The PDK used here is IHP SG13G2 with a modified .lib file: the timing, capacitance and power values were changed, while the .lef, .gds and wire RC files are unchanged. All results below are for the modified .lib, and differ from what the original PDK gives.

File: src/rtl/fetch_queue_if.sv
// Fetch queue bus: decode/execute control, instruction memory port and queue head.
// Performance counter signals exist only when FETCH_PERF_CNT_EN is defined.
interface fetch_queue_if;
    logic        stall;
    logic        do_branch;
    logic [31:0] pc_effective;
    logic [31:0] address;
    logic [1:0]  access_size;
    logic        rw;
    logic        i_mem_enable;
    logic [31:0] imem_data;
    logic        insn_valid;
    logic [31:0] insn_out;
    logic [31:0] pc_out;
`ifdef FETCH_PERF_CNT_EN
    logic [31:0] fetch_count;
    logic [31:0] stall_count;
`endif

    modport master (
        input  stall, do_branch, pc_effective, imem_data,
        output address, access_size, rw, i_mem_enable, insn_valid, insn_out, pc_out
`ifdef FETCH_PERF_CNT_EN
        , output fetch_count, stall_count
`endif
    );

    modport slave (
        output stall, do_branch, pc_effective, imem_data,
        input  address, access_size, rw, i_mem_enable, insn_valid, insn_out, pc_out
`ifdef FETCH_PERF_CNT_EN
        , input fetch_count, stall_count
`endif
    );
endinterface

File: src/rtl/fetch_queue.sv
// Instruction fetch unit: fixed-latency imem requests feeding a DEPTH-entry queue.
// Optional performance counters enabled by defining FETCH_PERF_CNT_EN.
module fetch_queue #(
    parameter logic [31:0] BASE_ADDR = 32'h80020000,
    parameter int unsigned DEPTH     = 4,
    parameter logic [1:0]  WORD_SIZE = 2'b00
) (
    input logic         clock,
    input logic         reset,
    fetch_queue_if.master bus
);
    localparam int unsigned PTR_W = (DEPTH > 1) ? $clog2(DEPTH) : 1;
    localparam int unsigned CNT_W = PTR_W + 1;

    logic [31:0]      fpc_q, fpc_d;
    logic [31:0]      tag_q, tag_d;
    logic [PTR_W-1:0] head_q, head_d;
    logic [PTR_W-1:0] tail_q, tail_d;
    logic [CNT_W-1:0] count_q, count_d;
    logic [CNT_W-1:0] occupancy;
    logic             inflight_q, inflight_d;
    logic             squash_q, squash_d;
    logic [31:0]      last_pc_q, last_pc_d;
    logic [31:0]      last_insn_q, last_insn_d;
    logic [31:0]      pc_mem_q   [DEPTH];
    logic [31:0]      insn_mem_q [DEPTH];
    logic             issue;
    logic             push;
    logic             pop;
    logic             head_valid;

    always_comb begin
        fpc_d       = fpc_q;
        tag_d       = tag_q;
        head_d      = head_q;
        tail_d      = tail_q;
        count_d     = count_q;
        last_pc_d   = last_pc_q;
        last_insn_d = last_insn_q;

        head_valid = (count_q != '0);
        // Queued entries plus the outstanding response must never exceed DEPTH,
        // so a response always finds a free slot.
        occupancy  = count_q + CNT_W'(inflight_q);
        issue      = !reset && !bus.do_branch && (occupancy < CNT_W'(DEPTH));
        push       = inflight_q && !squash_q && !bus.do_branch;
        pop        = head_valid && !bus.stall && !bus.do_branch;

        inflight_d = issue;
        squash_d   = bus.do_branch;

        if (issue) begin
            fpc_d = fpc_q + 32'd4;
            tag_d = fpc_q;
        end

        // Remember what is on display so the outputs hold once the queue drains.
        if (head_valid) begin
            last_pc_d   = pc_mem_q[head_q];
            last_insn_d = insn_mem_q[head_q];
        end

        if (push) tail_d = tail_q + PTR_W'(1);
        if (pop)  head_d = head_q + PTR_W'(1);
        count_d = count_q + CNT_W'(push) - CNT_W'(pop);

        if (bus.do_branch) begin
            fpc_d   = {bus.pc_effective[31:2], 2'b00};
            head_d  = '0;
            tail_d  = '0;
            count_d = '0;
        end
    end

    always_ff @(posedge clock) begin
        if (reset) begin
            fpc_q       <= BASE_ADDR;
            tag_q       <= '0;
            head_q      <= '0;
            tail_q      <= '0;
            count_q     <= '0;
            inflight_q  <= 1'b0;
            squash_q    <= 1'b0;
            last_pc_q   <= '0;
            last_insn_q <= '0;
        end else begin
            fpc_q       <= fpc_d;
            tag_q       <= tag_d;
            head_q      <= head_d;
            tail_q      <= tail_d;
            count_q     <= count_d;
            inflight_q  <= inflight_d;
            squash_q    <= squash_d;
            last_pc_q   <= last_pc_d;
            last_insn_q <= last_insn_d;
        end
    end

    always_ff @(posedge clock) begin
        if (!reset && push) begin
            pc_mem_q[tail_q]   <= tag_q;
            insn_mem_q[tail_q] <= bus.imem_data;
        end
    end

    assign bus.address      = fpc_q;
    assign bus.access_size  = WORD_SIZE;
    assign bus.rw           = 1'b1;
    assign bus.i_mem_enable = issue;
    assign bus.insn_valid   = head_valid;
    assign bus.pc_out       = head_valid ? pc_mem_q[head_q]   : last_pc_q;
    assign bus.insn_out     = head_valid ? insn_mem_q[head_q] : last_insn_q;

`ifdef FETCH_PERF_CNT_EN
    logic [31:0] fetch_count_q;
    logic [31:0] stall_count_q;

    always_ff @(posedge clock) begin
        if (reset) begin
            fetch_count_q <= '0;
            stall_count_q <= '0;
        end else begin
            if (push)                    fetch_count_q <= fetch_count_q + 32'd1;
            if (head_valid && bus.stall) stall_count_q <= stall_count_q + 32'd1;
        end
    end

    assign bus.fetch_count = fetch_count_q;
    assign bus.stall_count = stall_count_q;
`endif
endmodule

File: src/flat_wrapper.sv
// flat-port wrapper written by rule: the top's interface ports become plain ports
module fetch_queue_flat 
#(
    parameter logic [31:0] BASE_ADDR = 32'h80020000,
    parameter int unsigned DEPTH     = 4,
    parameter logic [1:0]  WORD_SIZE = 2'b00
)
  (clock, reset, bus_stall, bus_do_branch, bus_pc_effective, bus_imem_data, bus_address, bus_access_size, bus_rw, bus_i_mem_enable, bus_insn_valid, bus_insn_out, bus_pc_out);
  fetch_queue_if bus_i ();
  input logic clock;
  input logic reset;
  input wire logic [$bits(bus_i.stall)-1:0] bus_stall;
  input wire logic [$bits(bus_i.do_branch)-1:0] bus_do_branch;
  input wire logic [$bits(bus_i.pc_effective)-1:0] bus_pc_effective;
  input wire logic [$bits(bus_i.imem_data)-1:0] bus_imem_data;
  output wire logic [$bits(bus_i.address)-1:0] bus_address;
  output wire logic [$bits(bus_i.access_size)-1:0] bus_access_size;
  output wire logic [$bits(bus_i.rw)-1:0] bus_rw;
  output wire logic [$bits(bus_i.i_mem_enable)-1:0] bus_i_mem_enable;
  output wire logic [$bits(bus_i.insn_valid)-1:0] bus_insn_valid;
  output wire logic [$bits(bus_i.insn_out)-1:0] bus_insn_out;
  output wire logic [$bits(bus_i.pc_out)-1:0] bus_pc_out;
  assign bus_i.stall = bus_stall;
  assign bus_i.do_branch = bus_do_branch;
  assign bus_i.pc_effective = bus_pc_effective;
  assign bus_i.imem_data = bus_imem_data;
  assign bus_address = bus_i.address;
  assign bus_access_size = bus_i.access_size;
  assign bus_rw = bus_i.rw;
  assign bus_i_mem_enable = bus_i.i_mem_enable;
  assign bus_insn_valid = bus_i.insn_valid;
  assign bus_insn_out = bus_i.insn_out;
  assign bus_pc_out = bus_i.pc_out;
  fetch_queue #(.BASE_ADDR(BASE_ADDR), .DEPTH(DEPTH), .WORD_SIZE(WORD_SIZE)) u_core (.clock(clock), .reset(reset), .bus(bus_i));
endmodule
File: config.mk
export PLATFORM = ihp-sg13g2
export DESIGN_NAME = fetch_queue_flat
export DESIGN_NICKNAME = d
export VERILOG_FILES = /design/src/rtl/fetch_queue_if.sv /design/src/rtl/fetch_queue.sv /design/src/flat_wrapper.sv
export SDC_FILE = /design/constraint.sdc
export NUM_CORES = 1
export LEC_CHECK = 0
export ABC_AREA = 1
export BUFFER_PORTS_ARGS = -buffer_cell sg13g2_buf_2
export CORE_MARGIN = 22
export CORE_UTILIZATION = 59
export CTS_CLUSTER_DIAMETER = 120
export DETAILED_ROUTE_END_ITERATION = 10
export GPL_TIMING_DRIVEN = 1
export LIB_FILES = /design/modified/sg13g2_stdcell_typ_1p20V_25C.lib
export PLACE_DENSITY = 0.81
export SLEW_MARGIN = 20
export SYNTH_ARGS = -nofsm -noshare
export SYNTH_HDL_FRONTEND = slang
export SYNTH_SLANG_ARGS = --single-unit
File: constraint.sdc
create_clock -name clock -period 3.8 [get_ports clock]
set_input_delay 0.76 -clock clock [delete_from_list [all_inputs] [get_ports clock]]
set_output_delay 0.76 -clock clock [all_outputs]
set_load 0.02 [all_outputs]
File: ihp-sg13g2_excerpts/config.mk
# From ihp-sg13g2/config.mk (excerpt)
# A value set with ?= is a default, which the design's own settings replace.
export DONT_USE_CELLS += \
sg13g2_lgcp_1 \
sg13g2_sighold \
sg13g2_slgcp_1 \
sg13g2_dfrbp_2
export IO_PLACER_V ?= Metal2
export IO_PLACER_H ?= Metal3
export MIN_ROUTING_LAYER    ?= Metal2
export MAX_ROUTING_LAYER    ?= Metal5
File: ihp-sg13g2_excerpts/tech.lef
# From ihp-sg13g2/lef/sg13g2_tech.lef (excerpt)
LAYER Metal1
  TYPE ROUTING ;
  DIRECTION HORIZONTAL ;
  PITCH 0.42 ;
  WIDTH 0.16 ;
END Metal1
LAYER Metal2
  TYPE ROUTING ;
  DIRECTION VERTICAL ;
  PITCH 0.48 ;
  WIDTH 0.20 ;
END Metal2
LAYER Metal3
  TYPE ROUTING ;
  DIRECTION HORIZONTAL ;
  PITCH 0.42 ;
  WIDTH 0.20 ;
END Metal3
LAYER Metal4
  TYPE ROUTING ;
  DIRECTION VERTICAL ;
  PITCH 0.48 ;
  WIDTH 0.20 ;
END Metal4
LAYER Metal5
  TYPE ROUTING ;
  DIRECTION HORIZONTAL ;
  PITCH 0.42 ;
  WIDTH 0.20 ;
END Metal5
# From ihp-sg13g2/lef/sg13g2_stdcell.lef (excerpt)
SITE CoreSite
  CLASS CORE ;
  SIZE 0.48 BY 3.78 ;
END CoreSite
File: ihp-sg13g2_excerpts/setRC.tcl
# From ihp-sg13g2/setRC.tcl (excerpt)
# kohm/um and pF/um, for estimates until the routed wires are extracted.
set_layer_rc -layer Metal2 -resistance 2.53519E-03 -capacitance 1.69121E-04
set_layer_rc -layer Metal3 -resistance 1.54329E-03 -capacitance 1.82832E-04
set_layer_rc -layer Metal4 -resistance 6.31424E-04 -capacitance 1.66454E-04
set_layer_rc -layer Metal5 -resistance 6.84051E-04 -capacitance 8.57431E-05
set_wire_rc -signal -resistance 2.07259E-03 -capacitance 1.73072E-04
set_wire_rc -clock -resistance 2.48603E-03 -capacitance 1.44812E-04
File: ihp-sg13g2_excerpts/modified/cells.lib
/* modified .lib (not the original values) */
/* An excerpt, not the whole library; the values are the modified ones that the flow read. It holds,
   for a selection of cell families, the type with the most total area after synthesis of run 1.
   Some cells of the worst setup path after synthesis of run 1 are included. Delay tables are given
   for some arcs of that path, cut to the rows and columns near its slews and loads. The other
   tables are samples, cut to their first index points. Other cells, attributes and tables are
   omitted. */
/* /design/modified/sg13g2_stdcell_typ_1p20V_25C.lib (modified) */
library (sg13g2_stdcell_typ_1p20V_25C) {
  delay_model : table_lookup;
  capacitive_load_unit (1,pf);
  leakage_power_unit : "1pW";
  time_unit : "1ns";
  voltage_unit : "1V";
  nom_voltage : 1.2;
  power_lut_template (POWER_7x7ds1) {
    variable_1 : input_transition_time;
    variable_2 : total_output_net_capacitance;
  }
  lu_table_template (TIMING_DELAY_7x7ds1) {
    variable_1 : input_net_transition;
    variable_2 : total_output_net_capacitance;
  }
  power_lut_template (passive_POWER_7x1ds1) {
    variable_1 : input_transition_time;
  }
  cell (sg13g2_a21oi_1) {
    area : 9.072;
    cell_leakage_power : 121.346;
    pin (Y) {
      direction : "output";
      function : "!((A1*A2)+B1)";
      timing () {
        related_pin : "A1";
        timing_sense : negative_unate;
        timing_type : combinational;
        cell_rise (TIMING_DELAY_7x7ds1) {
          index_1 ("0.0186, 0.0966");
          index_2 ("0.001, 0.0234, 0.039");
          values ( \
            "0.0717726, 0.273416, 0.411166", \
            "0.111151, 0.323078, 0.461477" \
          );
        }
      }
      internal_power () {
        related_pin : "B1";
        rise_power (POWER_7x7ds1) {
          index_1 ("0.0186, 0.0966");
          index_2 ("0.001, 0.0234, 0.039");
          values ( \
            "0.00302055, 0.00362321, 0.00356762", \
            "0.00294049, 0.00328801, 0.00335271" \
          );
        }
      }
    }
    pin (A1) {
      direction : "input";
      capacitance : 0.00253169;
      rise_capacitance : 0.00250817;
      fall_capacitance : 0.00255521;
    }
    pin (A2) {
      direction : "input";
      capacitance : 0.00256157;
      rise_capacitance : 0.00260049;
      fall_capacitance : 0.00252265;
    }
    pin (B1) {
      direction : "input";
      capacitance : 0.00241776;
      rise_capacitance : 0.00247699;
      fall_capacitance : 0.00235854;
    }
  }
  cell (sg13g2_and2_1) {
    area : 9.072;
    cell_leakage_power : 133.482;
    pin (X) {
      direction : "output";
      function : "(A*B)";
      timing () {
        related_pin : "A";
        timing_sense : positive_unate;
        timing_type : combinational;
        cell_rise (TIMING_DELAY_7x7ds1) {
          index_1 ("0.0186, 0.0966");
          index_2 ("0.001, 0.0234, 0.039");
          values ( \
            "0.0775681, 0.158046, 0.209178", \
            "0.11523, 0.196847, 0.24789" \
          );
        }
      }
    }
    pin (A) {
      direction : "input";
      capacitance : 0.00205947;
      rise_capacitance : 0.00206094;
      fall_capacitance : 0.002058;
    }
    pin (B) {
      direction : "input";
      capacitance : 0.00205426;
      rise_capacitance : 0.0020975;
      fall_capacitance : 0.00201102;
    }
  }
  cell (sg13g2_buf_1) {
    area : 7.2576;
    cell_leakage_power : 112.523;
    pin (X) {
      direction : "output";
      function : "A";
    }
    pin (A) {
      direction : "input";
      capacitance : 0.00233129;
      rise_capacitance : 0.00236151;
      fall_capacitance : 0.00230107;
    }
  }
  cell (sg13g2_buf_4) {
    area : 14.5152;
    pin (X) {
      direction : "output";
      function : "A";
      timing () {
        related_pin : "A";
        timing_sense : positive_unate;
        timing_type : combinational;
        cell_fall (TIMING_DELAY_7x7ds1) {
          index_1 ("0.0966, 0.174");
          index_2 ("0.001, 0.0936");
          values ( \
            "0.168738, 0.278943", \
            "0.210447, 0.324177" \
          );
        }
      }
    }
    pin (A) {
      direction : "input";
      capacitance : 0.00381321;
      rise_capacitance : 0.00397498;
      fall_capacitance : 0.00365146;
    }
  }
  cell (sg13g2_dfrbpq_1) {
    area : 48.9888;
    cell_leakage_power : 403.308;
    pin (Q) {
      direction : "output";
      function : "IQ";
      timing () {
        related_pin : "CLK";
        timing_sense : non_unate;
        timing_type : rising_edge;
        cell_rise (TIMING_DELAY_7x7ds1) {
          index_1 ("0.0186, 0.0966");
          index_2 ("0.0234, 0.039");
          values ( \
            "0.276945, 0.33109", \
            "0.324627, 0.378918" \
          );
        }
      }
    }
    pin (CLK) {
      direction : "input";
      capacitance : 0.00268659;
      rise_capacitance : 0.00288027;
      fall_capacitance : 0.00246063;
      internal_power () {
        rise_power (passive_POWER_7x1ds1) {
          index_1 ("0.0186, 0.0966, 0.174");
          values ( \
            "0.0154655, 0.0149247, 0.0149617" \
          );
        }
      }
    }
    pin (D) {
      direction : "input";
      capacitance : 0.00137703;
      rise_capacitance : 0.00136724;
      fall_capacitance : 0.00138683;
    }
    pin (RESET_B) {
      direction : "input";
      capacitance : 0.00493406;
      rise_capacitance : 0.00494369;
      fall_capacitance : 0.00492603;
    }
    ff (IQ,IQN) {
      clear : "RESET_B'";
      clocked_on : "CLK";
      next_state : "D";
    }
  }
  cell (sg13g2_inv_1) {
    area : 5.4432;
    cell_leakage_power : 77.4939;
    pin (Y) {
      direction : "output";
      function : "!(A)";
      timing () {
        related_pin : "A";
        timing_sense : negative_unate;
        timing_type : combinational;
        cell_rise (TIMING_DELAY_7x7ds1) {
          index_1 ("0.0186, 0.0966");
          index_2 ("0.001, 0.0234");
          values ( \
            "0.0407181, 0.168096", \
            "0.0788701, 0.25221" \
          );
        }
      }
    }
    pin (A) {
      direction : "input";
      capacitance : 0.00349829;
      rise_capacitance : 0.00356142;
      fall_capacitance : 0.00343517;
    }
  }
  cell (sg13g2_nand2_1) {
    area : 7.2576;
    cell_leakage_power : 62.5591;
    pin (Y) {
      direction : "output";
      function : "!(A*B)";
    }
    pin (A) {
      direction : "input";
      capacitance : 0.00242418;
      rise_capacitance : 0.00245922;
      fall_capacitance : 0.00238914;
    }
    pin (B) {
      direction : "input";
      capacitance : 0.00250162;
      rise_capacitance : 0.00260067;
      fall_capacitance : 0.00240257;
    }
  }
  cell (sg13g2_nand3_1) {
    area : 9.072;
    pin (Y) {
      direction : "output";
      function : "!(A*B*C)";
      timing () {
        related_pin : "A";
        timing_sense : negative_unate;
        timing_type : combinational;
        cell_fall (TIMING_DELAY_7x7ds1) {
          index_1 ("0.0966, 0.174, 0.3294, 0.6408");
          index_2 ("0.001, 0.0234");
          values ( \
            "0.113156, 0.353842", \
            "0.139582, 0.411296", \
            "0.176278, 0.507267", \
            "0.229582, 0.654753" \
          );
        }
      }
    }
    pin (A) {
      direction : "input";
      capacitance : 0.00241901;
      rise_capacitance : 0.00244922;
      fall_capacitance : 0.00238879;
    }
    pin (B) {
      direction : "input";
      capacitance : 0.00252797;
      rise_capacitance : 0.00261652;
      fall_capacitance : 0.00243942;
    }
    pin (C) {
      direction : "input";
      capacitance : 0.0025025;
      rise_capacitance : 0.00260421;
      fall_capacitance : 0.0024008;
    }
  }
  cell (sg13g2_nor2_1) {
    area : 7.2576;
    cell_leakage_power : 111.117;
    pin (Y) {
      direction : "output";
      function : "!(A+B)";
      internal_power () {
        related_pin : "B";
        rise_power (POWER_7x7ds1) {
          index_1 ("0.0186, 0.0966");
          index_2 ("0.001, 0.0234");
          values ( \
            "0.00352113, 0.00417972", \
            "0.00338963, 0.00378045" \
          );
        }
      }
    }
    pin (A) {
      direction : "input";
      capacitance : 0.00270621;
      rise_capacitance : 0.00268084;
      fall_capacitance : 0.00273157;
    }
    pin (B) {
      direction : "input";
      capacitance : 0.00259796;
      rise_capacitance : 0.00266357;
      fall_capacitance : 0.00253235;
    }
  }
  cell (sg13g2_nor2_2) {
    area : 10.8864;
    pin (Y) {
      direction : "output";
      function : "!(A+B)";
      timing () {
        related_pin : "B";
        timing_sense : negative_unate;
        timing_type : combinational;
        cell_rise (TIMING_DELAY_7x7ds1) {
          index_1 ("0.0186, 0.0966, 0.174");
          index_2 ("0.001, 0.0234, 0.039");
          values ( \
            "0.0388261, 0.124146, 0.181219", \
            "0.0644811, 0.166552, 0.224906", \
            "0.0776825, 0.202016, 0.265531" \
          );
        }
      }
    }
    pin (A) {
      direction : "input";
      capacitance : 0.00516495;
      rise_capacitance : 0.00512426;
      fall_capacitance : 0.00520565;
    }
    pin (B) {
      direction : "input";
      capacitance : 0.00498784;
      rise_capacitance : 0.0051185;
      fall_capacitance : 0.00485718;
    }
  }
  cell (sg13g2_o21ai_1) {
    area : 9.072;
    cell_leakage_power : 134.238;
    pin (Y) {
      direction : "output";
      function : "!((A1+A2)*B1)";
      timing () {
        related_pin : "A1";
        timing_sense : negative_unate;
        timing_type : combinational;
        cell_rise (TIMING_DELAY_7x7ds1) {
          index_1 ("0.0186, 0.0966, 0.174");
          index_2 ("0.001, 0.0234");
          values ( \
            "0.0735256, 0.24599", \
            "0.104883, 0.281635", \
            "0.125272, 0.312142" \
          );
        }
      }
    }
    pin (A1) {
      direction : "input";
      capacitance : 0.0028321;
      rise_capacitance : 0.00290991;
      fall_capacitance : 0.00275429;
    }
    pin (A2) {
      direction : "input";
      capacitance : 0.0028061;
      rise_capacitance : 0.00296313;
      fall_capacitance : 0.00264907;
    }
    pin (B1) {
      direction : "input";
      capacitance : 0.00269609;
      rise_capacitance : 0.00277168;
      fall_capacitance : 0.0026205;
    }
  }
  cell (sg13g2_tiehi) {
    area : 7.2576;
    cell_leakage_power : 56.3241;
    pin (L_HI) {
      direction : "output";
      function : "1";
    }
  }
  cell (sg13g2_xnor2_1) {
    area : 14.5152;
    cell_leakage_power : 167.5;
    pin (Y) {
      direction : "output";
      function : "!(A^B)";
      timing () {
        related_pin : "A";
        timing_sense : non_unate;
        timing_type : combinational;
        cell_rise (TIMING_DELAY_7x7ds1) {
          index_1 ("0.0186, 0.0966, 0.174");
          index_2 ("0.001, 0.0234");
          values ( \
            "0.0609236, 0.208785", \
            "0.0917703, 0.244813", \
            "0.110933, 0.275931" \
          );
        }
      }
    }
    pin (A) {
      direction : "input";
      capacitance : 0.0062964;
      rise_capacitance : 0.00633358;
      fall_capacitance : 0.00625923;
    }
    pin (B) {
      direction : "input";
      capacitance : 0.00569891;
      rise_capacitance : 0.00572276;
      fall_capacitance : 0.00567505;
    }
  }
}
# results with the modified .lib
# ---- Use of the excerpt's cells after synthesis of run 1
# lib_cell count total_area_um2
set synth_cells_by_type {}
lappend synth_cells_by_type {dfrbpq_1 383 18762.7}
lappend synth_cells_by_type {nor2_1 493 3578.0}
lappend synth_cells_by_type {a21oi_1 273 2476.7}
lappend synth_cells_by_type {o21ai_1 165 1496.9}
lappend synth_cells_by_type {buf_1 148 1074.1}
lappend synth_cells_by_type {inv_1 165 898.1}
lappend synth_cells_by_type {nand2_1 75 544.3}
lappend synth_cells_by_type {nand3_1 30 272.2}
lappend synth_cells_by_type {xnor2_1 14 203.2}
lappend synth_cells_by_type {buf_4 5 72.6}
lappend synth_cells_by_type {and2_1 5 45.4}
lappend synth_cells_by_type {nor2_2 2 21.8}
lappend synth_cells_by_type {tiehi 1 7.3}
lappend synth_cells_by_type {{types not in the excerpt (13)} 258 2554.4}
lappend synth_cells_by_type {{all cells} 2017 32007.5}

# ---- Slew, load and delay along the worst setup path after synthesis of run 1
# No wires, ideal clock.
dict set report synth_path_start {
  path_type {register -> register}
  launch_clock_arrival_ns 0.0000
}
# lib_cell arc edges in_slew_ns load_pF cell_delay_ns
set synth_arcs {}
lappend synth_arcs {dfrbpq_1 {CLK -> Q} {rise -> rise} 0.0000 0.0338 0.3018}
lappend synth_arcs {nand2_2 {B -> Y} {rise -> fall} 0.1811 0.0098 0.1580}
lappend synth_arcs {nor3_2 {C -> Y} {fall -> rise} 0.1100 0.0134 0.1634}
lappend synth_arcs {nand3_1 {A -> Y} {rise -> fall} 0.1631 0.0036 0.1675}
lappend synth_arcs {buf_4 {A -> X} {fall -> fall} 0.1290 0.0164 0.2047}
lappend synth_arcs {nor4_2 {D -> Y} {fall -> rise} 0.0534 0.0107 0.1649}
lappend synth_arcs {nand3_1 {A -> Y} {rise -> fall} 0.2018 0.0036 0.1796}
lappend synth_arcs {buf_4 {A -> X} {fall -> fall} 0.1389 0.0117 0.2044}
lappend synth_arcs {nor4_2 {D -> Y} {fall -> rise} 0.0487 0.0134 0.1834}
lappend synth_arcs {nand3_1 {A -> Y} {rise -> fall} 0.2237 0.0036 0.1857}
lappend synth_arcs {buf_4 {A -> X} {fall -> fall} 0.1443 0.0121 0.2079}
lappend synth_arcs {nor3_2 {C -> Y} {fall -> rise} 0.0497 0.0129 0.1376}
lappend synth_arcs {nand3_1 {A -> Y} {rise -> fall} 0.1540 0.0036 0.1640}
lappend synth_arcs {buf_4 {A -> X} {fall -> fall} 0.1265 0.0179 0.2052}
lappend synth_arcs {nor4_2 {D -> Y} {fall -> rise} 0.0550 0.0106 0.1650}
lappend synth_arcs {nand3_1 {A -> Y} {rise -> fall} 0.2044 0.0036 0.1803}
lappend synth_arcs {buf_4 {A -> X} {fall -> fall} 0.1395 0.0152 0.2090}
lappend synth_arcs {nor2_2 {B -> Y} {fall -> rise} 0.0528 0.0027 0.0570}
lappend synth_arcs {nor2_1 {B -> Y} {rise -> fall} 0.0528 0.0025 0.0444}
lappend synth_arcs {nor3_1 {C -> Y} {fall -> rise} 0.0572 0.0027 0.1031}
lappend synth_arcs {nor2b_1 {A -> Y} {rise -> fall} 0.1027 0.0049 0.0719}
lappend synth_arcs {nor2_2 {B -> Y} {fall -> rise} 0.0481 0.0014 0.0500}
dict set report synth_capture {
  arrival_time_ns 3.5086
  t_required_ns 3.6427
  slack_ns 0.1341
}

# results with the modified .lib
==> results of run 1 <==
## worst min path at each step
stage	slack [ps]	cells after the start	to	from
floorplan	350	2	u_core.pc_mem_q[3][17]	u_core.tag_q[17]
global placement	360	2	u_core.pc_mem_q[3][6]	u_core.tag_q[6]
detailed placement	370	2	u_core.pc_mem_q[3][6]	u_core.tag_q[6]
CTS	370	3	u_core.insn_mem_q[3][25]	bus_imem_data[25]
global route	360	3	u_core.insn_mem_q[3][27]	bus_imem_data[27]
finish	390	2	u_core.pc_mem_q[3][7]	u_core.tag_q[7]
## state kept, by name (all words and copies together) (netlist names), named ones only
register	cells
u_core.tail_q	2
u_core.inflight_q	1
u_core.last_insn_q	32
u_core.last_pc_q	32
u_core.count_q	3
u_core.head_q	2
u_core.tag_q	30
u_core.squash_q	1
u_core.insn_mem_q	128
u_core.pc_mem_q	120
u_core.bus.address	30
## worst register-to-register path, stage delays in order (launching register included)
cell and delay [ps]:
dfrbpq_2 260, nand2_2 130, nor3_2 170, nand3_1 250, nor4_2 270, nand3_1 320
nor4_2 240, nand3_1 290, nor3_2 210, nand3_1 330, nor3_2 230, nand3_1 270
nor3_2 270, xnor2_1 120, nor2b_1 100, nor2b_2 50, nor2b_1 60
## routing by layer
| layer | wire (um) | share of wire | GRT usage |
|---|---|---|---|
| Metal2 | 32300 | 0.54 | 0.253 |
| Metal3 | 26100 | 0.43 | 0.157 |
| Metal4 | 1640 | 0.027 | 0.000450 |
| Metal5 | 0 | 0 | 0 |
## report_power, final
| group | internal (W) | switching (W) |
|---|---|---|
| sequential | 0.00812 | 0.000115 |
| clock | 0.00312 | 0.00110 |
| combinational | 0.000359 | 0.000362 |
| total | 0.0116 | 0.00158 |
## cell usage in the layout (no fill, tap or decap), types with 4 or more instances in the layout
| master | count |
|---|---|
| inv_1 | 164 |
| nor2b_1 | 6 |
| nand3_1 | 30 |
| dfrbpq_2 | 4 |
| xnor2_1 | 14 |
| a22oi_1 | 8 |
| buf_2 | 188 |
| buf_1 | 213 |
| o21ai_1 | 165 |
| dfrbpq_1 | 379 |
| buf_4 | 5 |
| nor3_1 | 203 |
| a21oi_1 | 273 |
| buf_16 | 48 |
| buf_8 | 10 |
| nor2_1 | 492 |
| tiehi | 384 |
| nand2_1 | 73 |
| a221oi_1 | 21 |
| nor3_2 | 7 |
| and2_1 | 5 |
| tielo | 4 |
## logic make-up after synthesis
| group | count (synthesis) | share of synthesized area |
|---|---|---|
| buf+inv | 320 | 0.0643 |
| other cells | 2 | 0.000453 |
| compound gates | 467 | 0.136 |
| simple gates | 830 | 0.206 |
| flops | 383 | 0.586 |
| xor+xnor | 15 | 0.00680 |
## stage by stage
stage | hold WS, ps | utilization | TNS, ps
2_1_floorplan | 353 | - | 0
3_3_place_gp | 365 | 0.687 | 0
3_5_place_dp | 374 | 0.687 | -99.9
4_1_cts | 369 | 0.732 | -37.4
5_1_grt | 356 | 0.735 | -706
6_report | 386 | 0.735 | 0
## cell type report
type,instances,area [um2],share of cell area
Sequential cell,383,18800,0.476
Multi-Input combinational cell,1312,11200,0.284
Timing Repair Buffer,406,3340,0.0846
Tie cell,388,2820,0.0714
Clock buffer,58,2400,0.0608
Inverter,167,918,0.0233
## what timing repair did
item	4_1_cts	5_1_grt
pin swaps	3	16
gates resized for setup	1	24
setup buffers	1	12
setup endpoints to repair	12	60
hold endpoints to repair	0	0
==> out/metrics.cfg, run 1 <==
[global_route]
track_usage = 0.100
grt_pass1_wl_mm = 94.5
grt_pass1_vias = 15062
grt_overflow = 0
grt_start_max_net_pins = 9
antenna_found_initial = 0

[critical_path]
reg2reg_depth = 16
rrSetupSlack_ps = 90
path_class = reg2reg
critPathTopFamily = simple AND/OR/NAND/NOR gates
path_buf_inv = 0
worstPathRequired_ps = 4260
worstSetupStartpoint = u_core.bus.address[2]
path_depth = 16
start_kind = flip-flop
crit_top_cell = nand3_1
end_kind = flip-flop
crit_arrival_ps = 4170
crit_path_top_delay_cell = nand3_1
worstPathCellList = nand2_2 -> nor3_2 -> nand3_1 -> nor4_2 -> nand3_1 -> nor4_2 -> nand3_1 -> nor3_2 -> nand3_1 -> nor3_2 -> nand3_1 -> nor3_2 -> xnor2_1 -> nor2b_1 -> nor2b_2 -> nor2b_1
max_stage_delay_ps = 330
endpoint = u_core.bus.address[30]
r2r_start = u_core.bus.address[2]
worstReg2RegEnd = u_core.bus.address[30]
path_max_fanout = 4

[synthesis]
yosys.cell_count.top_type = nor2_1
yosysTopAreaCell = dfrbpq_1
postSynthCellCount = 2017
avgSynthCellArea_um2 = 15.9
synth.area.top_cells = dfrbpq_1 59%, nor2_1 11%, a21oi_1 7.7%
yosysSeqAreaShare = 0.586
synth.top_cell.area_share = 0.586
synthTopCellsByCount = 493 x nor2_1, 383 x dfrbpq_1, 273 x a21oi_1
ys_types = 26
syn-cell-area_um2 = 32000
ys.flop_type = dfrbpq_1
synth.yosys.warnings = 1
synth.ff_latch_count = 383

[drt]
wl_mm = 60.0
drc = 0
vias = 14939
drt_iter0_drc = 745
detail_route.first_pass.iterations = 5
via_per_inst = 5.50
routedWlPerCell_um = 22.1
ant_nets = 0

[placed_design]
dpl_cell_area_um2 = 36900
gp_congestion = 0.547
dp_hpwl_mm = 46.3
placed_cells = 2643
pre_cts_slack_ps = -76.7
port_buffers = 161

[pwr]
power.static_leakage_nw = 1090
p_total_w = 0.0132
p_per_area_nw_per_um2 = 334
peakVddDrop_mv = 15.4

[floorplan]
num_io_pins = 169
core_um2 = 53700
initial_core_util = 0.596
die_x_um = 277
fp-row-count = 61
die_area_um2 = 76700
taps = 0
die_y_um = 277

[final_layout]
postLayoutCellArea_um2 = 39400
antenna_cells = 0
nNetsFinal = 2783
syn_to_final_growth_pct = 23.2
drive_above_1_share = 0.101
final_cells = 2714
nFillCells = 2393

[clock_network]
clock-sinks = 383
ctsHtreeMaxLevel = 3
cts_tree = done
path_clk_slew_ps = 50
cts_buffer_depth = 3
numCtsBuffers = 57
clock_latency_ps = 610
postCtsHoldBufs = 0
ctsRootBufferMaster = buf_8

[timing]
max-slew-margin-rel = 0.731
rsz0062_at_grt = yes
setup_slack_ps = 91.7
period_share = 0.976
fin_crit_ps = 3710
finalHoldViolCount = 0
drv_fanout = 0
setup_viol = 0
maxSlewViolCount = 0
max_clock_freq_ghz = 0.270
worst_pin_slew_ps = 675
skew_ps = 12.9

[status]
run_status = completed

[flow_run]
cap_viol_max_count = 0

[hold_path]
hp-class = reg2reg

(Power assumes the default switching activity.)
==> run 2: changes to the inputs <==
CORE_UTILIZATION = 45   (was 59)
PLACE_DENSITY = 0.64   (was 0.81)
# results with the modified .lib
==> out/metrics.cfg, run 2 (synthesis gave the netlist of run 1 again) <==
[status]
run_status = completed

[floorplan]
die_x_um = 311  ; +12%
taps = 0  ; unchanged
fp-row-count = 70  ; +15%
die_y_um = 311  ; +12%
initial_core_util = 0.454  ; -0.142
num_io_pins = 169  ; unchanged
core_um2 = 70500  ; +31%
die_area_um2 = 96500  ; +26%

[global_route]
grt_overflow = 0  ; unchanged
antenna_found_initial = 1  ; +1
grt_pass1_wl_mm = 94.3  ; -0.19%
grt_start_max_net_pins = 9  ; unchanged
grt_pass1_vias = 15120  ; +0.39%
track_usage = 0.0795  ; -0.0207

[final_layout]
final_cells = 2723  ; +0.33%
final_common_cell = nor2_1
nFillCells = 3948  ; +65%
syn_to_final_growth_pct = 23.5
final_core_util = 0.561  ; -0.174
top_register = u_core.insn_mem_q
seq_area_um2 = 18800  ; about the same
antenna_cells = 0  ; unchanged
largest_register_ffs = 128  ; unchanged
drive_above_1_share = 0.102  ; +0.00113
multi_input_area_um2 = 11200  ; -0.26%
reg_top3 = u_core.insn_mem_q x128, u_core.pc_mem_q x120
final_cell_mix = 493 x nor2_1, 384 x tiehi, 380 x dfrbpq_1
nNetsFinal = 2792  ; +0.32%
postLayoutCellArea_um2 = 39500  ; +0.21%

[drt]
wl_metal3_mm = 27.7  ; +6.0%
wl_metal4_um = 706  ; -57%
wl_mm = 59.7  ; -0.49%
via_per_inst = 5.33  ; -3.1%
detail_route.first_pass.iterations = 4  ; -1
routedWlPerCell_um = 21.9  ; -0.82%
wl_metal2_mm = 31.4  ; -2.9%
ant_nets = 0  ; unchanged
top_layer = Metal5
vias = 14519  ; -2.8%
drt_iter0_drc = 540  ; -28%
drc = 0  ; unchanged

[critical_path]
worstPathRequired_ps = 4270  ; about the same
crit_path_top_delay_cell = nor4_2
end_kind = flip-flop
path_max_fanout = 4  ; unchanged
rrSetupSlack_ps = 90  ; about the same
max_stage_delay_ps = 320  ; about the same
crit_arrival_ps = 4180  ; about the same
worstPathCellList = inv_4 -> nor3_2 -> nand3_1 -> nor4_2 -> buf_1 -> buf_1 -> buf_1 -> buf_1 -> buf_1 -> buf_1 -> buf_1 -> buf_1 -> buf_1 -> buf_1 -> buf_1 -> buf_1 -> buf_1 -> buf_1 -> buf_1 -> xnor2_1 -> a221oi_1 -> nor2_1
start_kind = flip-flop
path_buf_inv = 16  ; +16
r2r_start = u_core.bus.address[4]
critPathTopFamily = buffers and inverters
worstReg2RegEnd = u_core.bus.address[11]
reg2reg_depth = 22  ; +6
crit_top_cell = buf_1
path_class = reg2reg

[pwr]
peakVddDrop_mv = 4.30  ; -72%
power.static_leakage_nw = 2060  ; +89%
p_per_area_nw_per_um2 = 334  ; -0.21%

[clock_network]
postCtsHoldBufs = 0  ; unchanged
ctsRootBufferMaster = buf_8
clock_latency_ps = 630  ; +20 ps
cts_buffer_depth = 3  ; unchanged
clock-sinks = 383  ; unchanged
cts_tree = done
path_clk_slew_ps = 50  ; about the same
ctsHtreeMaxLevel = 3  ; unchanged
numCtsBuffers = 57  ; unchanged

[hold_path]
hp-class = reg2reg
hold_path_depth = 2  ; unchanged
hold_end = u_core.pc_mem_q[3][29]
min-delay-start = u_core.tag_q[29]

[placed_design]
dp_hpwl_mm = 46.4  ; +0.28%
gp_congestion = 0.530  ; -3.1%
placed_cells = 2643  ; unchanged
port_buffers = 161  ; unchanged
dpl_cell_area_um2 = 36900  ; about the same

[timing]
skew_ps = 15.3  ; +2.36 ps
max_clock_freq_ghz = 0.269  ; -0.10%
period_share = 0.977  ; +0.00102
rsz0062_at_grt = yes
drv_fanout = 0  ; unchanged
finalHoldViolCount = 0  ; unchanged
max-slew-margin-rel = 0.826  ; +0.0953
fin_tns_setup_ps = 0  ; unchanged
worst_pin_slew_ps = 436  ; -239 ps
fin_crit_ps = 3710  ; +3.89 ps
maxSlewViolCount = 0  ; unchanged
setup_viol = 0  ; unchanged

[flow_run]
cap_viol_max_count = 0  ; unchanged

==> run 2: cell types whose count changed in the layout (fill, tap and decap cells not counted), sizes merged <==
cell / before / now
buf: 464 / 473
==> run 2: per-layer routing <==
layer / track usage / vias to the layer above
Metal1: - / 7965
Metal2: 0.187 / 6401
Metal3: 0.136 / 151
Metal4: 0 / 2
Metal5: 0 / -
==> run 2: worst max-delay path by stage <==
stage | slack [ps] | from | to | depth (start not counted)
after floorplan | 130 | u_core.bus.address[3] | u_core.bus.address[29] | 21
after global placement | 300 | u_core.bus.address[3] | u_core.bus.address[29] | 16
after detailed placement | 120 | u_core.bus.address[3] | u_core.bus.address[28] | 15
after CTS | 30 | flip-flop | bus_pc_out[8] | 8
after global routing | -200 | u_core.bus.address[4] | u_core.bus.address[11] | 22
final | 90 | u_core.bus.address[4] | u_core.bus.address[11] | 22
==> run 2: area by class of cell <==
cell class | count | area share
tie cells | 388 | 0.0712
flip-flops and latches | 383 | 0.475
repair buffers | 415 | 0.0873
clock buffers | 58 | 0.0607
multi-input cells | 1312 | 0.283
inverters | 167 | 0.0233
==> run 2: tightest hold or removal path: stages, from the launching register on <==
cell and delay [ps]:
dfrbpq_1 230, nand2_1 70, o21ai_1 50
==> run 2: stage by stage <==
stage	setup WS, ps	power [W]	hold slack [ps]
after floorplan	134	0.00880	353
after global placement	295	0.00901	369
after detailed placement	116	0.00904	373
after CTS	33.6	0.0132	337
after global routing	-199	0.0135	305
final	87.8	0.0132	371
==> run 2: what timing repair did <==
action,CTS,global route
pin swaps,0,7
setup endpoints to repair,15,55
setup buffers,0,22
gates resized for setup,5,23
==> run 2: report_power, final <==
part	switching (W)	internal [W]	total, W
registers	0.000113	0.00812	0.00823
clock network	0.00112	0.00312	0.00424
logic	0.000350	0.000359	0.000709
==> run 3: changes to the inputs <==
CTS_BUF_LIST = sg13g2_buf_16   (was unset)
# results with the modified .lib
==> out/metrics.cfg, run 3 (synthesis gave the netlist of run 1 again) <==
[timing]
period_share = 0.983  ; +0.00612
setup_viol = 0  ; unchanged
drv_fanout = 0  ; unchanged
max-slew-margin-rel = 0.820  ; -0.00601
fin_tns_setup_ps = 0  ; unchanged
max_clock_freq_ghz = 0.268  ; -0.62%
rsz0062_at_grt = yes
skew_ps = 11.2  ; -4.10 ps
maxSlewViolCount = 0  ; unchanged
worst_pin_slew_ps = 451  ; +15.1 ps
finalHoldViolCount = 0  ; unchanged
fin_crit_ps = 3740  ; +23.2 ps

[drt]
drt_iter0_drc = 591  ; +9.4%
drc = 0  ; unchanged
vias = 14468  ; -0.35%
wl_mm = 59.8  ; about the same
via_per_inst = 5.31  ; -0.35%
ant_nets = 0  ; unchanged
detail_route.first_pass.iterations = 4  ; unchanged
routedWlPerCell_um = 21.9  ; about the same

[final_layout]
final_cell_mix = 493 x nor2_1, 384 x tiehi, 379 x dfrbpq_1
largest_register_ffs = 128  ; unchanged
top_register = u_core.insn_mem_q
reg_top3 = u_core.insn_mem_q x128, u_core.pc_mem_q x120
final_common_cell = nor2_1
final_cells = 2723  ; unchanged
antenna_cells = 0  ; unchanged
postLayoutCellArea_um2 = 39700  ; +0.43%
drive_above_1_share = 0.0988  ; -0.00367
syn_to_final_growth_pct = 24.0
nNetsFinal = 2792  ; unchanged

[critical_path]
path_class = reg2reg
worstPathRequired_ps = 4170  ; -100 ps
path_max_fanout = 4  ; unchanged
crit_arrival_ps = 4100  ; -80 ps
rrSetupSlack_ps = 60  ; -20 ps
start_kind = flip-flop
end_kind = flip-flop

[pwr]
clock_power_share = 0.336  ; +0.014
intPower_w = 0.0119  ; +2.3%
power.static_leakage_nw = 2060  ; -0.20%
peakVddDrop_mv = 5.46  ; +27%
swShare = 0.119  ; -0.000491
comb_power_share = 0.053  ; about the same
seqPwrFrac = 0.612  ; -0.012
p_switching_w = 0.00161  ; +1.8%
p_per_area_nw_per_um2 = 339  ; +1.8%

[floorplan]
initial_core_util = 0.454  ; unchanged
core_um2 = 70500  ; unchanged
num_io_pins = 169  ; unchanged
die_area_um2 = 96500  ; unchanged
die_y_um = 311  ; unchanged
fp-row-count = 70  ; unchanged
taps = 0  ; unchanged
die_x_um = 311  ; unchanged

[status]
run_status = completed

[clock_network]
numCtsBuffers = 57  ; unchanged
cts_buffer_depth = 3  ; unchanged
postCtsHoldBufs = 0  ; unchanged
clock-sinks = 383  ; unchanged
path_clk_slew_ps = 40  ; about the same
ctsHtreeMaxLevel = 3  ; unchanged
clock_latency_ps = 530  ; -100 ps
cts_tree = done
ctsRootBufferMaster = buf_16

[hold_path]
hp-class = reg2reg

[placed_design]
placed_cells = 2643  ; unchanged
gp_congestion = 0.530  ; unchanged
port_buffers = 161  ; unchanged
dpl_cell_area_um2 = 36900  ; unchanged
dp_hpwl_mm = 46.4  ; unchanged

[global_route]
grt_pass1_wl_mm = 94.4  ; +0.13%
grt_pass1_vias = 15120  ; unchanged
grt_start_max_net_pins = 9  ; unchanged
grt_overflow = 0  ; unchanged
antenna_found_initial = 1  ; unchanged
track_usage = 0.0797  ; +0.000214

[flow_run]
cap_viol_max_count = 0  ; unchanged

[run 3: cell count changes in the layout (fill, tap and decap cells not counted), moves of 2 or more]
cell,change
inv_1,+2
buf_1,+8
buf_8,-9
buf_16,+9
buf_2,-8
[run 3: per-layer routing]
metal	track usage	vias up	routed length, um
Metal5	0	-	14
Metal4	0	2	653
Metal3	0.136	127	27700
Metal2	0.187	6376	31400
Metal1	-	7963	-
[run 3: final timing paths]
path,end,cells past startpoint,startpoint
hold reg to reg,u_core.pc_mem_q[3][29],2,u_core.tag_q[29]
setup reg to reg,u_core.bus.address[11],22,u_core.bus.address[4]
setup / recovery,u_core.bus.address[11],22,u_core.bus.address[4]
hold / removal,u_core.pc_mem_q[3][29],2,u_core.tag_q[29]
[run 3: cell type report]
class / count / area (um2)
clock inverters: 1 / 5.44
tie cells: 388 / 2820
multi-input cells: 1312 / 11200
repair buffers: 415 / 3430
flip-flops and latches: 383 / 18800
fillers: 3930 / 30800
clock buffers: 57 / 2590
inverters: 167 / 918
[run 3: through the flow]
| step | power [W] | worst slack (ps) | utilization | hold WS, ps |
|---|---|---|---|---|
| 2_1_floorplan | 0.00880 | 134 | - | 353 |
| 3_3_place_gp | 0.00901 | 295 | 0.523 | 369 |
| 3_5_place_dp | 0.00904 | 116 | 0.523 | 373 |
| 4_1_cts | 0.0135 | 20.6 | 0.560 | 380 |
| 5_1_grt | 0.0138 | -204 | 0.563 | 406 |
| 6_report | 0.0135 | 64.6 | 0.563 | 375 |
[run 3: worst max-delay path, cell delays in order, from the launching register on]
cell and delay (ps):
dfrbpq_2 280, inv_4 80, nor3_2 170, nand3_1 240, nor4_2 320, buf_1 240
buf_1 140, buf_1 120, buf_1 120, buf_1 150, buf_1 140, buf_1 120
buf_1 120, buf_1 120, buf_1 120, buf_1 130, buf_1 130, buf_1 130
buf_1 130, buf_1 150, xnor2_1 110, a221oi_1 230, nor2_1 80
[run 3: what timing repair did]
action	CTS	global route
pin swaps	0	12
setup buffers	0	22
resized for setup	2	16
endpoints found under the setup margin	4	40
[run 3: power by group through the flow]
stage	Clock, W	Combinational, W	Sequential, W
global placement	0	0.000685	0.00833
global route	0.00471	0.000798	0.00826
detailed placement	0	0.000703	0.00834
floorplan	0	0.000489	0.00831
CTS	0.00457	0.000706	0.00824
finish	0.00452	0.000709	0.00824
